File: src/rtl/hazard_unit.sv
// Decode-side hazard unit: tracks in-flight destination registers in a three-entry
// scoreboard (EX, MEM, WB) and derives bypass selects, load-use stalls and curr_rd.
module hazard_unit #(
  parameter int CNT_W = 32
) (
  input  logic             clk,
  input  logic             rst,
  input  logic             id_valid,
  input  logic [4:0]       id_rs1,
  input  logic [4:0]       id_rs2,
  input  logic             id_uses_rs1,
  input  logic             id_uses_rs2,
  input  logic [4:0]       id_rd,
  input  logic             id_we,
  input  logic             id_is_load,
  input  logic             flush,
  output logic             we_stall,
  output logic             we_bypass,
  output logic [1:0]       fwd_rs1,
  output logic [1:0]       fwd_rs2,
  output logic [4:0]       curr_rd,
  output logic [CNT_W-1:0] stall_count
);

  typedef struct packed {
    logic       v;
    logic [4:0] rd;
    logic       we;
    logic       ld;
  } sb_entry_t;

  sb_entry_t ex_q, mem_q, wb_q;
  sb_entry_t ex_d;
  logic      load_hit_rs1, load_hit_rs2;
  logic      unused_wb_ld;

  // The load flag only matters while the entry sits in EX.
  assign unused_wb_ld = wb_q.ld;

  function automatic logic writes_reg(input sb_entry_t e, input logic [4:0] r);
    return e.v && e.we && (e.rd == r) && (r != 5'd0);
  endfunction

  // Youngest producer wins; a load still in EX has no data yet, so look past it.
  function automatic logic [1:0] operand_select(input logic valid, input logic uses,
                                                input logic [4:0] rs,
                                                input sb_entry_t ex,
                                                input sb_entry_t mem,
                                                input sb_entry_t wb);
    logic [1:0] sel;
    sel = 2'b00;
    if (valid && uses && (rs != 5'd0)) begin
      if (writes_reg(ex, rs) && !ex.ld) begin
        sel = 2'b01;
      end else if (writes_reg(mem, rs)) begin
        sel = 2'b10;
      end else if (writes_reg(wb, rs)) begin
        sel = 2'b11;
      end
    end
    return sel;
  endfunction

  always_comb begin
    load_hit_rs1 = id_uses_rs1 && (id_rs1 == ex_q.rd);
    load_hit_rs2 = id_uses_rs2 && (id_rs2 == ex_q.rd);
    we_stall     = id_valid && !flush && ex_q.v && ex_q.ld && ex_q.we &&
                   (ex_q.rd != 5'd0) && (load_hit_rs1 || load_hit_rs2);

    fwd_rs1   = operand_select(id_valid, id_uses_rs1, id_rs1, ex_q, mem_q, wb_q);
    fwd_rs2   = operand_select(id_valid, id_uses_rs2, id_rs2, ex_q, mem_q, wb_q);
    we_bypass = (fwd_rs1 != 2'b00) || (fwd_rs2 != 2'b00);
    curr_rd   = ex_q.v ? ex_q.rd : 5'd0;

    // Stalled or squashed decode instructions enter EX as a bubble.
    ex_d = '0;
    if (id_valid && !we_stall && !flush) begin
      ex_d = '{v: 1'b1, rd: id_rd, we: id_we, ld: id_is_load};
    end
  end

  always_ff @(posedge clk or posedge rst) begin
    if (rst) begin
      ex_q  <= '0;
      mem_q <= '0;
      wb_q  <= '0;
    end else begin
      ex_q  <= ex_d;
      mem_q <= ex_q;
      wb_q  <= mem_q;
    end
  end

  always_ff @(posedge clk or posedge rst) begin
    if (rst) begin
      stall_count <= '0;
    end else if (we_stall && (stall_count != '1)) begin
      stall_count <= stall_count + {{(CNT_W-1){1'b0}}, 1'b1};
    end
  end

endmodule

File: config.mk
export PLATFORM = ihp-sg13g2
export DESIGN_NAME = hazard_unit
export DESIGN_NICKNAME = d
export VERILOG_FILES = /design/src/rtl/hazard_unit.sv
export SDC_FILE = /design/constraint.sdc
export NUM_CORES = 1
export LEC_CHECK = 0
export BUFFER_PORTS_ARGS = -buffer_cell sg13g2_buf_4
export CAP_MARGIN = 20
export CORE_ASPECT_RATIO = 1.4
export CORE_MARGIN = 30
export CORE_UTILIZATION = 50
export DETAILED_ROUTE_END_ITERATION = 12
export PLACE_DENSITY = 0.87
export SKIP_LAST_GASP = 1
export SYNTH_ARGS = -nofsm -noshare
export SYNTH_HDL_FRONTEND = slang
export SYNTH_SLANG_ARGS = --single-unit
export TNS_END_PERCENT = 1
File: constraint.sdc
create_clock -name clk -period 4.32 [get_ports clk]
set_input_delay 0.432 -clock clk [delete_from_list [all_inputs] [get_ports clk]]
set_output_delay 0.432 -clock clk [all_outputs]
set_load 0.1 [all_outputs]
File: ihp-sg13g2_excerpts/config.mk
# Excerpt of ihp-sg13g2/config.mk
# The design's config.mk overrides what is set with ?=.
export DONT_USE_CELLS += \
sg13g2_lgcp_1 \
sg13g2_sighold \
sg13g2_slgcp_1 \
sg13g2_dfrbp_2
export MIN_ROUTING_LAYER    ?= Metal2
export MAX_ROUTING_LAYER    ?= Metal5
File: ihp-sg13g2_excerpts/tech.lef
# Excerpt of ihp-sg13g2/lef/sg13g2_tech.lef
LAYER Metal1
  TYPE ROUTING ;
  DIRECTION HORIZONTAL ;
  PITCH 0.42 ;
  WIDTH 0.16 ;
END Metal1
LAYER Metal2
  TYPE ROUTING ;
  DIRECTION VERTICAL ;
  PITCH 0.48 ;
  WIDTH 0.20 ;
END Metal2
LAYER Metal3
  TYPE ROUTING ;
  DIRECTION HORIZONTAL ;
  PITCH 0.42 ;
  WIDTH 0.20 ;
END Metal3
LAYER Metal4
  TYPE ROUTING ;
  DIRECTION VERTICAL ;
  PITCH 0.48 ;
  WIDTH 0.20 ;
END Metal4
LAYER Metal5
  TYPE ROUTING ;
  DIRECTION HORIZONTAL ;
  PITCH 0.42 ;
  WIDTH 0.20 ;
END Metal5
# Excerpt of ihp-sg13g2/lef/sg13g2_stdcell.lef
SITE CoreSite
  CLASS CORE ;
  SIZE 0.48 BY 3.78 ;
END CoreSite
File: ihp-sg13g2_excerpts/setRC.tcl
# Excerpt of ihp-sg13g2/setRC.tcl
# Resistance in kohm and capacitance in pF, per um of wire. Final timing uses extracted values instead.
set_layer_rc -layer Metal2 -resistance 2.53519E-03 -capacitance 1.69121E-04
set_layer_rc -layer Metal3 -resistance 1.54329E-03 -capacitance 1.82832E-04
set_layer_rc -layer Metal4 -resistance 6.31424E-04 -capacitance 1.66454E-04
set_layer_rc -layer Metal5 -resistance 6.84051E-04 -capacitance 8.57431E-05
set_wire_rc -signal -resistance 2.07259E-03 -capacitance 1.73072E-04
set_wire_rc -clock -resistance 2.48603E-03 -capacitance 1.44812E-04
File: ihp-sg13g2_excerpts/cells.lib
/* An excerpt, not the whole library; the values are those that the flow read. It holds, for a
   selection of cell families, the type with the most total area after synthesis (run 1). It also
   covers part of the worst setup path after layout (run 1). Delay tables are given for some arcs of
   that path, cut to the rows and columns near its slews and loads. Of an arc's conditions, only
   those that set its delay on the path are kept. The other tables are samples, cut to their first
   index points. Everything else is left out. */
/* ihp-sg13g2/lib/sg13g2_stdcell_typ_1p20V_25C.lib */
library (sg13g2_stdcell_typ_1p20V_25C) {
  delay_model : table_lookup;
  capacitive_load_unit (1,pf);
  leakage_power_unit : "1pW";
  time_unit : "1ns";
  voltage_unit : "1V";
  nom_temperature : 25;
  nom_voltage : 1.2;
  operating_conditions (sg13g2_stdcell_typ_1p20V_25C) {
    process : 1;
    temperature : 25;
    voltage : 1.2;
  }
  lu_table_template (TIMING_DELAY_7x7ds1) {
    variable_1 : input_net_transition;
    variable_2 : total_output_net_capacitance;
  }
  power_lut_template (passive_POWER_7x1ds1) {
    variable_1 : input_transition_time;
  }
  cell (sg13g2_a22oi_1) {
    area : 10.8486;
    pin (Y) {
      direction : "output";
      function : "!((A1*A2)+(B1*B2))";
      timing () {
        related_pin : "A2";
        timing_sense : negative_unate;
        timing_type : combinational;
        when : "(A1 * B1)";
        cell_fall (TIMING_DELAY_7x7ds1) {
          index_1 ("0.0186, 0.0966, 0.174");
          index_2 ("0.0234, 0.039, 0.0648");
          values ( \
            "0.143352, 0.207556, 0.313234", \
            "0.180684, 0.24529, 0.35105", \
            "0.213344, 0.280313, 0.387183" \
          );
        }
      }
    }
    pin (A1) {
      direction : "input";
      capacitance : 0.00310361;
    }
    pin (A2) {
      direction : "input";
      capacitance : 0.00309569;
    }
    pin (B1) {
      direction : "input";
      capacitance : 0.00303787;
    }
    pin (B2) {
      direction : "input";
      capacitance : 0.00301539;
    }
  }
  cell (sg13g2_and2_1) {
    area : 9.072;
    cell_leakage_power : 137.61;
    pin (X) {
      direction : "output";
      function : "(A*B)";
    }
    pin (A) {
      direction : "input";
      capacitance : 0.00254256;
    }
    pin (B) {
      direction : "input";
      capacitance : 0.00253612;
    }
  }
  cell (sg13g2_buf_4) {
    area : 14.5152;
    pin (X) {
      direction : "output";
      function : "A";
      timing () {
        related_pin : "A";
        timing_sense : positive_unate;
        timing_type : combinational;
        cell_rise (TIMING_DELAY_7x7ds1) {
          index_1 ("0.0966, 0.174, 0.3294");
          index_2 ("0.0936, 0.156");
          values ( \
            "0.189354, 0.233147", \
            "0.221334, 0.264958", \
            "0.270647, 0.313167" \
          );
        }
        cell_fall (TIMING_DELAY_7x7ds1) {
          index_1 ("0.0186, 0.0966");
          index_2 ("0.001, 0.0936");
          values ( \
            "0.0624446, 0.126646", \
            "0.0998451, 0.165055" \
          );
        }
      }
    }
    pin (A) {
      direction : "input";
      capacitance : 0.00370215;
    }
  }
  cell (sg13g2_dfrbpq_1) {
    area : 48.9888;
    cell_leakage_power : 510.516;
    pin (Q) {
      direction : "output";
      function : "IQ";
    }
    pin (CLK) {
      direction : "input";
      capacitance : 0.00276968;
      internal_power () {
        rise_power (passive_POWER_7x1ds1) {
          index_1 ("0.0186, 0.0966");
          values ( \
            "0.0110468, 0.0106605" \
          );
        }
      }
    }
    pin (D) {
      direction : "input";
      capacitance : 0.00141962;
    }
    pin (RESET_B) {
      direction : "input";
      capacitance : 0.00508666;
    }
    ff (IQ,IQN) {
      clear : "RESET_B'";
      clocked_on : "CLK";
      next_state : "D";
    }
  }
  cell (sg13g2_nor2_1) {
    area : 7.2576;
    pin (Y) {
      direction : "output";
      function : "!(A+B)";
      timing () {
        related_pin : "A";
        timing_sense : negative_unate;
        timing_type : combinational;
        cell_rise (TIMING_DELAY_7x7ds1) {
          index_1 ("0.174, 0.3294");
          index_2 ("0.0234, 0.039");
          values ( \
            "0.231196, 0.322426", \
            "0.278964, 0.376611" \
          );
        }
      }
    }
    pin (A) {
      direction : "input";
      capacitance : 0.00304068;
    }
    pin (B) {
      direction : "input";
      capacitance : 0.00291906;
    }
  }
  cell (sg13g2_nor3_1) {
    area : 9.072;
    pin (Y) {
      direction : "output";
      function : "!(A+B+C)";
      timing () {
        related_pin : "B";
        timing_sense : negative_unate;
        timing_type : combinational;
        cell_rise (TIMING_DELAY_7x7ds1) {
          index_1 ("0.0186, 0.0966, 0.174");
          index_2 ("0.001, 0.0234");
          values ( \
            "0.0713288, 0.270165", \
            "0.0964829, 0.298894", \
            "0.112423, 0.325133" \
          );
        }
      }
    }
    pin (A) {
      direction : "input";
      capacitance : 0.00301098;
    }
    pin (B) {
      direction : "input";
      capacitance : 0.00302226;
    }
    pin (C) {
      direction : "input";
      capacitance : 0.00289876;
    }
  }
  cell (sg13g2_xnor2_1) {
    area : 14.5152;
    cell_leakage_power : 194.767;
    pin (Y) {
      direction : "output";
      function : "!(A^B)";
    }
    pin (A) {
      direction : "input";
      capacitance : 0.00562179;
    }
    pin (B) {
      direction : "input";
      capacitance : 0.00508831;
    }
  }
  cell (sg13g2_xor2_1) {
    area : 14.5152;
    pin (X) {
      direction : "output";
      function : "(A^B)";
      timing () {
        related_pin : "B";
        timing_sense : positive_unate;
        timing_type : combinational;
        when : "!A";
        cell_fall (TIMING_DELAY_7x7ds1) {
          index_1 ("0.0186, 0.0966");
          index_2 ("0.001, 0.0234");
          values ( \
            "0.0809645, 0.141876", \
            "0.112178, 0.174534" \
          );
        }
      }
    }
    pin (A) {
      direction : "input";
      capacitance : 0.00574527;
    }
    pin (B) {
      direction : "input";
      capacitance : 0.00513561;
    }
  }
}
# Use of the excerpt's cells after synthesis (run 1)
[synth_cells_by_type] cell="dfrbpq_1" count=54 area_um2=2645.4
[synth_cells_by_type] cell="xnor2_1" count=36 area_um2=522.5
[synth_cells_by_type] cell="xor2_1" count=23 area_um2=333.8
[synth_cells_by_type] cell="and2_1" count=21 area_um2=190.5
[synth_cells_by_type] cell="nor3_1" count=6 area_um2=54.4
[synth_cells_by_type] cell="nor2_1" count=6 area_um2=43.5
[synth_cells_by_type] cell="a22oi_1" count=1 area_um2=10.8
[synth_cells_by_type] cell="types not in the excerpt (21)" count=95 area_um2=976.1
[synth_cells_by_type] cell="all cells" count=242 area_um2=4777.3

# Slew, load and delay along the final worst setup path (run 1)
# Extracted parasitics: loads include the wires, and delays are computed at the effective capacitance, not at the whole load.
[layout_path_start] path_kind="input to output" input_arrival_ns=0.4320
[layout_arcs] cell="buf_4" pins="A -> X" edge_in_out="fall -> fall" wire_delay_in_ns=0.0001 input_transition_ns=0.0002 output_load_pF=0.0286 arc_delay_ns=0.0723 t_out_ns=0.5044
[layout_arcs] cell="xor2_1" pins="B -> X" edge_in_out="fall -> fall" wire_delay_in_ns=0.0007 input_transition_ns=0.0348 output_load_pF=0.0099 arc_delay_ns=0.1118 t_out_ns=0.6168
[layout_arcs] cell="nor3_1" pins="B -> Y" edge_in_out="fall -> rise" wire_delay_in_ns=0.0001 input_transition_ns=0.0818 output_load_pF=0.0090 arc_delay_ns=0.1637 t_out_ns=0.7806
[layout_arcs] cell="a22oi_1" pins="A2 -> Y" edge_in_out="rise -> fall" wire_delay_in_ns=0.0001 input_transition_ns=0.1512 output_load_pF=0.0319 arc_delay_ns=0.2392 t_out_ns=1.0199
[layout_arcs] cell="nor2_1" pins="A -> Y" edge_in_out="fall -> rise" wire_delay_in_ns=0.0008 input_transition_ns=0.2112 output_load_pF=0.0265 arc_delay_ns=0.2607 t_out_ns=1.2813
[layout_arcs] cell="buf_4" pins="A -> X" edge_in_out="rise -> rise" wire_delay_in_ns=0.0003 input_transition_ns=0.2397 output_load_pF=0.1076 arc_delay_ns=0.2500 t_out_ns=1.5316
[layout_path_end] arrival_ns=1.5347 t_required_ns=3.8880 path_slack_ns=2.3533

==> reports/qor.txt, run 1 <==
Critical path launch point type: input pin
Post-CTS sizing: 0
Mapped Cells: 242
Register-to-register setup slack: 2.63 ns
Worst-Skew Late Latency: 0.23 ns
Fillers: 443
GR Util All Layers: 0.0528
Worst IR drop on VDD: 2.03 mV
Worst-path clk slew: 0.05 ns
I/O Pins: 66
Multi-input logic area: 2090 sq um
Fmax: 0.508 GHz
Syn_nets: 265
Core Region: 9310 sq um
Crit path required time: 3.89 ns
Cells on worst reg2reg path: 7
Xor/xnor share of the synthesized area: 0.179
Simple-gate share of the synthesized area: 0.237
Overall Power: 908 uW
Sum of buffers and inverters on the critical path: 2
Final Instance Area: 5920 sq um
Outcome: finished clean
DRT iter0 DRCs: 107
Most common cell after layout, fill and taps aside: buf_4
Tmin final: 1.97 ns
Vias per cell: 6.17
TritonCTS clock tree: done
Max-fanout violation count: 0
Final WL: 9430 um
Hold_buf cts: 0
Sink of the worst hold path: wb_q[1]
Routed via count: 2012
Compound-Gate Fraction of Synth Area: 0.0144
Hpwl dp: 8000 um
Max cap viols: 0
Arrival time worst endpoint: 1.53 ns
Reg2reg end: stall_count[6]
DRC Markers: 0
Nets: 349
Routed Antenna Nets: 0
Largest net degree at the start of global routing: 9
Vias in the first global route: 2031
Final period utilization: 0.455
Die Wd: 143 um
Longest Clk Path Bufs: 2
Hold Crit Start: mem_q[1]
Sink Count: 54
# diodes: 0
Synth area leader: dfrbpq_1
Avg Synthesized Cell Area: 19.7 sq um
Routed WL per cell: 28.9 um
Yosys reg bits: 54
Register area: 2650 sq um
Sequential element share of the synthesized area: 0.554
Synth top area share: 0.554
Critical path's most frequent cell: buf_4
Final setup fails: 0
Worst Path Max Fanout: 5
Worst R2R Start: ex_q[6]
# rows: 30
Worst Setup End Kind: output port
Hold-critical path depth: 0
Cell Area, Synth: 4780 sq um
Largest stage delay on the critical path: 0.26 ns
Commonest non-fill, non-tap cells in the layout: 74 x buf_4, 54 x dfrbpq_1, 36 x xnor2_1
Combinational family with the most area after synthesis: simple AND/OR/NAND/NOR gates
Initial DRT Pass Iterations: 4
Distinct cells, synth: 28
Total gr overflow: 0
Slew Viols, Final: 0
Placed Instance Area: 5780 sq um
Slowest-stage cell, CP: nor2_1
Port bufs: 65
Actual slew at the worst max-slew pin: 0.345 ns
Crit path kind: input pin to output port
Root Buffer: buf_4
Area Growth Syn to Fin: 23.9%
Core Util, Final: 0.636
Pleak: 0.254 uW
Share of layout cells above drive strength 1: 0.242
Total Die Area: 25100 sq um
Postcts setup bufs: 0
RSZ-0062 raised after global routing: no
Global-route wire length before repair: 14300 um
CTS Buf Count: 9
Top post-synthesis cells by area: dfrbpq_1 55%, xnor2_1 11%, xor2_1 7.0%
Number of antenna violations at the first check in global routing: 0
Setup TNS: 0 ns
Worst min path class: flop to flop
Synth warn: 1
Initial core utilization: 0.513
RePlAce Congestion: 0.527
Post-synthesis mux area share: 0.00760
Tapcells: 0
DIE HEIGHT: 176 um
Power per standard cell area: 153 nW/um^2
Slew margin rel.: 0.862
Hold Vio Cnt, Final: 0
CTS H-tree depth: 3
Final Skew: 0.00505 ns
Crit path cell chain: buf_4, xor2_1, nor3_1, a22oi_1, nor2_1, buf_4
CP delay by family, top: simple AND/OR/NAND/NOR gates
==> layer usage <==
layer   up-vias  routed length, um  global-route usage  part of all wire
Metal4        0                325            0.000900             0.034
Metal1     1054                  -                   -                 -
Metal3       57               3550              0.0712              0.38
Metal2      901               5550               0.147              0.59
Metal5        -                  0                   0                 0
==> final cells by class <==
type,count,area share
clock inverter,2,0.00184
multi-input combinational,182,0.353
inverter,3,0.00276
sequential,54,0.447
timing repair buffer,76,0.173
clock buffer,9,0.0221
==> logic make-up (layout without fill, tap and decap cells) <==
kind of cell / count (synthesis) / after routing
AO/OA/AOI/OAI: 7 / 7
flip-flops: 54 / 54
multiplexers: 2 / 2
buffers and inverters: 6 / 90
XOR/XNOR: 59 / 59
AND/OR/NAND/NOR: 114 / 114
==> cell usage after synthesis (all sizes together) <==
| cell type | n |
|---|---|
| nand4 | 16 |
| xnor2 | 36 |
| dfrbpq | 54 |
| nor3 | 7 |
| and3 | 5 |
| o21ai | 2 |
| xor2 | 23 |
| a21o | 1 |
| a21oi | 3 |
| or2 | 2 |
| nor2b | 2 |
| nand3 | 18 |
| nor2 | 6 |
| and2 | 21 |
| mux2 | 2 |
| nor4 | 9 |
| nand2b | 9 |
| buf | 3 |
| nand2 | 12 |
| and4 | 7 |
| a22oi | 1 |
| inv | 3 |
==> worst reg2reg max path, delay by kind of cell, from the launching register on <==
| family | cells | stage delay [ns] |
|---|---|---|
| simple gates | 3 | 0.63 |
| compound gates | 1 | 0.24 |
| buf+inv | 1 | 0.23 |
| xor+xnor | 2 | 0.26 |
| flops | 1 | 0.23 |
==> per-stage QoR <==
step / cells / hold slack (ns) / setup WS [ns]
floorplan: 242 / 0.193 / 2.04
global placement: 315 / 0.196 / 2.40
detailed placement: 315 / 0.198 / 2.36
CTS: 326 / 0.213 / 2.36
global route: 326 / 0.218 / 2.28
finish: 326 / 0.211 / 2.35
==> state kept, by name (all words and copies together) (netlist names) <==
signal / cells
stall_count: 32
wb_q: 7
ex_q: 8
mem_q: 7
==> worst max path at each step <==
stage                          from          to  slack (ns)  cells past startpoint
after floorplan           id_rs1[0]  fwd_rs1[1]        2.04                      5
after global placement    id_rs1[0]    we_stall        2.40                      6
after detailed placement  id_rs1[4]    we_stall        2.36                      6
after CTS                 id_rs1[4]    we_stall        2.36                      6
after global routing        ex_q[5]    we_stall        2.28                      5
final                     id_rs1[4]    we_stall        2.35                      6
==> power by group <==
group,switching [uW],internal [uW],total (uW)
clock,96.2,78.1,175
sequential,4.88,682,687
combinational,23.8,22.9,46.8
total,125,783,908
Note: power is estimated with default switching activity, not from simulation.
==> run 2, diff against run 1 <==
--- a/config.mk
+++ b/config.mk
@@ -9,9 +9,9 @@
 export CAP_MARGIN = 20
 export CORE_ASPECT_RATIO = 1.4
 export CORE_MARGIN = 30
-export CORE_UTILIZATION = 50
+export CORE_UTILIZATION = 49
 export DETAILED_ROUTE_END_ITERATION = 12
-export PLACE_DENSITY = 0.87
+export PLACE_DENSITY = 0.89
 export SKIP_LAST_GASP = 1
 export SYNTH_ARGS = -nofsm -noshare
 export SYNTH_HDL_FRONTEND = slang
==> constraint.sdc (replaced) <==
create_clock -name clk -period 1.75 [get_ports clk]
set_input_delay 0.175 -clock clk [delete_from_list [all_inputs] [get_ports clk]]
set_output_delay 0.175 -clock clk [all_outputs]
set_load 0.1 [all_outputs]
==> reports/qor.txt, run 2 (same netlist as run 1, synthesis figures left out) <==
Most common cell after layout, fill and taps aside: buf_4
Pleak: 0.253 uW
Fraction of power consumed by the clock network: 0.195
# rows: 30
Cells on worst reg2reg path: 8
Hold_buf cts: 0
Largest regs: stall_count x32, ex_q x8
Tmin final: 1.60 ns
RSZ-0062 raised after global routing: yes
Hold Vio Cnt, Final: 0
Worst Setup End Kind: output port
Worst Path Max Fanout: 5
Worst min path class: input pin to flop
Longest Clk Path Bufs: 2
RePlAce Congestion: 0.529
Switching Share: 0.142
DRT iter0 DRCs: 121
Final Skew: 0.00417 ns
Core Region: 9420 sq um
CP delay by family, top: simple AND/OR/NAND/NOR gates
Reg with most FFs: stall_count
DIE HEIGHT: 177 um
Slew margin rel.: 0.886
Slew Viols, Final: 0
Total Die Area: 25400 sq um
Routed WL per cell: 29.6 um
Post-CTS sizing: 0
Overall Power: 2260 uW
Combinational share of power: 0.053
Max cap viols: 0
Final setup fails: 0
Reg2reg end: stall_count[2]
Worst R2R Start: ex_q[5]
Slowest-stage cell, CP: dfrbpq_1
Worst-path clk slew: 0.05 ns
Critical path depth: 7
CTS H-tree depth: 3
# diodes: 0
Worst IR drop on VDD: 3.73 mV
Max-fanout violation count: 0
TritonCTS clock tree: done
Tapcells: 0
End point of the critical path: we_bypass
Routed via count: 2077
Global-route wire length before repair: 15100 um
Final worst slack: 0.146 ns
Largest register FFs: 32
Area Growth Syn to Fin: 25.5%
Dpl cells: 320
Metal4 Wirelength: 245 um
GR Util All Layers: 0.0552
CTS Buf Count: 9
Arrival time worst endpoint: 1.43 ns
Sequential share of power: 0.752
Commonest non-fill, non-tap cells in the layout: 74 x buf_4, 54 x dfrbpq_1, 36 x xnor2_1
Vias per cell: 6.18
Root Buffer: buf_4
Fmax: 0.624 GHz
Die Wd: 143 um
Psw: 321 uW
Max layer used: Metal5
Final WL: 9940 um
Actual slew at the worst max-slew pin: 0.286 ns
Sum of buffers and inverters on the critical path: 2
Power per standard cell area: 376 nW/um^2
DRC Markers: 0
Initial core utilization: 0.507
Register-to-register setup slack: 0.17 ns
Worst-Skew Late Latency: 0.23 ns
Crit path cell chain: xor2_1, nor3_1, nand4_1, buf_2, and3_1, o21ai_1, buf_4
Final cell count without fillers: 336
Nets: 359
Sink Count: 54
Largest net degree at the start of global routing: 9
Pre-CTS WS: 0.0552 ns
Critical path launch point type: flop
Port bufs: 65
Initial DRT Pass Iterations: 4
Worst setup startpoint: ex_q[5]
Outcome: finished clean
Routed Metal2 length: 5920 um
Total gr overflow: 0
Vias in the first global route: 2111
Final Instance Area: 6000 sq um
Share of layout cells above drive strength 1: 0.241
Hpwl dp: 8240 um
Internal: 1930 uW
Number of antenna violations at the first check in global routing: 0
I/O Pins: 66
Largest stage delay on the critical path: 0.24 ns
Crit path kind: flop to output port
Final period utilization: 0.916
Placed Instance Area: 5820 sq um
Length of routed Metal3 wiring: 3760 um
Core Util, Final: 0.637
Routed Antenna Nets: 0
Crit path required time: 1.57 ns
[run 2: through the flow]
step | setup TNS (ns) | hold slack (ns)
after floorplan | -0.0542 | 0.193
after global placement | 0 | 0.196
after detailed placement | 0 | 0.196
after CTS | 0 | 0.0721
after global routing | -0.0201 | 0.0540
final | 0 | 0.0851
[run 2: worst min path at each step]
stage / depth (start not counted) / startpoint / slack, ns / to
2_1_floorplan: 0 / mem_q[7] / 0.19 / wb_q[7]
5_1_grt: 2 / id_rd[1] / 0.05 / ex_q[3]
3_3_place_gp: 0 / mem_q[7] / 0.20 / wb_q[7]
4_1_cts: 2 / id_rd[1] / 0.07 / ex_q[3]
6_report: 2 / id_rd[1] / 0.09 / ex_q[3]
3_5_place_dp: 0 / mem_q[1] / 0.20 / wb_q[1]
[run 2: metal layers]
metal   up-vias  track usage
Metal1     1076            -
Metal2      944        0.155
Metal3       55       0.0745
Metal4        2            0
Metal5        -            0
[run 2: power by group through the flow]
stage	clock network (uW)	logic, uW	registers (uW)
2_1_floorplan	0	60.4	1720
3_3_place_gp	0	113	1720
3_5_place_dp	0	118	1720
4_1_cts	453	118	1690
5_1_grt	490	129	1690
6_report	440	119	1700
[run 2: layout make-up]
| cell class | instances | area, sq um |
|---|---|---|
| flip-flops and latches | 54 | 2650 |
| clock buffers | 9 | 131 |
| multi-input cells | 182 | 2100 |
| repair buffers | 86 | 1100 |
| inverters | 3 | 16.3 |
| fillers | 467 | 3420 |
| clock inverters | 2 | 10.9 |
[run 2: repair_timing]
action                                 4_1_cts  5_1_grt
setup buffers                                0        5
endpoints found under the hold margin        0        0
setup endpoints to repair                    0       10
[run 2: worst reg2reg max path: stages, from the launching register on]
cell	delay, ns
dfrbpq_1	0.24
xor2_1	0.13
nor3_1	0.20
a22oi_1	0.16
nor3_1	0.18
buf_1	0.19
buf_1	0.14
nand3_1	0.11
xnor2_1	0.11
==> run 3, diff against run 2 <==
--- a/config.mk
+++ b/config.mk
@@ -5,12 +5,14 @@
 export SDC_FILE = /design/constraint.sdc
 export NUM_CORES = 1
 export LEC_CHECK = 0
+export ABC_AREA = 1
 export BUFFER_PORTS_ARGS = -buffer_cell sg13g2_buf_4
 export CAP_MARGIN = 20
 export CORE_ASPECT_RATIO = 1.4
 export CORE_MARGIN = 30
-export CORE_UTILIZATION = 49
+export CORE_UTILIZATION = 50
 export DETAILED_ROUTE_END_ITERATION = 12
+export MAX_ROUTING_LAYER = Metal4
 export PLACE_DENSITY = 0.89
 export SKIP_LAST_GASP = 1
 export SYNTH_ARGS = -nofsm -noshare
==> reports/qor.txt, run 3 <==
Outcome: finished with violations
Failing checks: negative setup slack
Core Region: 10600 sq um
Final period utilization: 1.25
Final WL: 11700 um
CTS H-tree depth: 3
Sequential element share of the synthesized area: 0.490
Die Wd: 148 um
Max-fanout violation count: 0
Final worst slack: -0.436 ns
Dpl cells: 494
GR Util All Layers: 0.0832
Yosys reg bits: 54
Routed Metal2 length: 6830 um
Synth Flop Type: dfrbpq_1
Nets: 529
Initial DRT Pass Iterations: 4
Worst Path Max Fanout: 8
Largest regs: stall_count x32, ex_q x8
Synth cell count leaders: 82 x nand2_1, 63 x inv_1, 54 x dfrbpq_1
Vias per cell: 5.59
Longest Clk Path Bufs: 2
Worst-Skew Late Latency: 0.24 ns
Top-count cell post-synth: nand2_1
TritonCTS clock tree: done
Vias in the first global route: 2798
Routed Antenna Nets: 0
Routed via count: 2858
Mapped Cells: 376
Most common cell after layout, fill and taps aside: nand2_1
Largest net degree at the start of global routing: 9
Crit path required time: 1.87 ns
DRC Markers: 0
Distinct cells, synth: 23
CTS Buf Count: 9
DRT iter0 DRCs: 109
Root Buffer: buf_4
Final Instance Area: 7000 sq um
Crit path kind: flop to flop
Largest register FFs: 32
Area Growth Syn to Fin: 29.6%
Top post-synthesis cells by area: dfrbpq_1 49%, nand2_1 11%, inv_1 6.4%
Synth warn: 1
Synth area leader: dfrbpq_1
Critical path launch point type: flop
Pleak: 0.268 uW
Max layer used: Metal4
Register area: 2650 sq um
Slew Viols, Final: 0
Worst IR drop on VDD: 3.91 mV
Tmin final: 2.19 ns
Avg Synthesized Cell Area: 14.4 sq um
Synth top area share: 0.490
Tapcells: 0
Total Die Area: 27000 sq um
Sink Count: 54
Placed Instance Area: 6810 sq um
Hpwl dp: 9800 um
Actual slew at the worst max-slew pin: 0.257 ns
Final setup fails: 32
Overall Power: 2280 uW
Core Util, Final: 0.662
# rows: 32
Routed WL per cell: 22.8 um
Fillers: 524
Slew margin rel.: 0.898
Reg with most FFs: stall_count
Worst min path class: input pin to flop
DIE HEIGHT: 183 um
Power per standard cell area: 326 nW/um^2
Final cell count without fillers: 511
Worst-path clk slew: 0.05 ns
Final Skew: 0.00468 ns
Number of antenna violations at the first check in global routing: 0
Hold Vio Cnt, Final: 0
Length of routed Metal3 wiring: 4350 um
Initial core utilization: 0.511
Post-CTS sizing: 0
Share of layout cells above drive strength 1: 0.196
Global-route wire length before repair: 18400 um
RSZ-0062 raised after global routing: yes
# diodes: 0
Cell Area, Synth: 5400 sq um
Max cap viols: 0
Port bufs: 65
Total gr overflow: 0
RePlAce Congestion: 0.665
Metal4 Wirelength: 502 um
Syn_nets: 399
Fmax: 0.457 GHz
I/O Pins: 66
Commonest non-fill, non-tap cells in the layout: 82 x nand2_1, 81 x buf_4, 65 x inv_1
Multi-input logic area: 2320 sq um
Worst Setup End Kind: flop
Arrival time worst endpoint: 2.31 ns
run 3: changes by cell type after synthesis, sizes merged, moves of 12 or more:
cell / previous run / this run
inv: 3 / 63
nand4: 16 / 30
nand2: 12 / 83
xor2: 23 / 11
and2: 21 / 1
xnor2: 36 / 13
nand3: 18 / 33
nor2: 6 / 22
run 3: area by class of cell:
class / instances / area share
clock buffer: 14 / 0.0239
inverter: 63 / 0.0490
timing repair buffer: 129 / 0.215
sequential: 54 / 0.379
clock inverter: 2 / 0.00156
multi-input combinational: 249 / 0.332
run 3: worst paths after layout:
check | start | end | slack (ns) | depth (start not counted)
worst min-delay path | id_rd[0] | ex_q[2] | 0.09 | 2
worst min register to register | mem_q[7] | wb_q[7] | 0.21 | 0
max in group asynchronous | rst | stall_count[21] | 1.09 | 4
worst max-delay path | stall_count[2] | stall_count[18] | -0.44 | 17
min in group asynchronous | rst | ex_q[6] | 0.37 | 3
worst max register to register | stall_count[2] | stall_count[18] | -0.44 | 17
run 3: worst max-delay path: stages, from the launching register on:
cell	delay, ns
dfrbpq_2	0.19
nand3_1	0.11
nor3_2	0.10
nand4_1	0.17
nor3_2	0.12
nand4_1	0.12
buf_2	0.11
nor3_2	0.10
nand4_1	0.16
nor3_2	0.14
nand4_1	0.18
nor2_1	0.11
nand3_1	0.09
buf_4	0.12
buf_8	0.09
nand3_1	0.05
nand2_1	0.08
nand2_1	0.05
run 3: kinds of logic after synthesis:
kind of cell | share of synthesized area
AO/OA/AOI/OAI | 0.0410
buffers and inverters | 0.0800
flip-flops | 0.490
AND/OR/NAND/NOR | 0.324
XOR/XNOR | 0.0645
run 3: repair_timing:
action / 4_1_cts / 5_1_grt
endpoints found under the hold margin: 0 / 0
pin swaps: 1 / 0
setup buffers: 1 / 0
gates cloned: 0 / 0
hold buffers: 0 / 0
endpoints found under the setup margin: 33 / 34
run 3: metrics by stage:
step,hold slack [ns],setup TNS [ns],setup WS (ns)
5_1_grt,0.0497,-17.55,-0.616
6_report,0.0874,-12.03,-0.436
4_1_cts,0.0718,-11.47,-0.428
3_5_place_dp,0.202,-10.76,-0.382
3_3_place_gp,0.195,-7.25,-0.257
2_1_floorplan,0.193,-23.79,-0.791
run 3: where the power goes:
group          switching, uW  internal [uW]  total [uW]
clock                    259            225         484
combinational           61.5           53.6         115
sequential              11.8           1670        1680
total                    332           1950        2280
run 3: metal layers:
layer	up-vias	track usage
Metal3	86	0.0752
Metal1	1531	-
Metal4	0	0.00401
Metal5	-	-
Metal2	1241	0.172
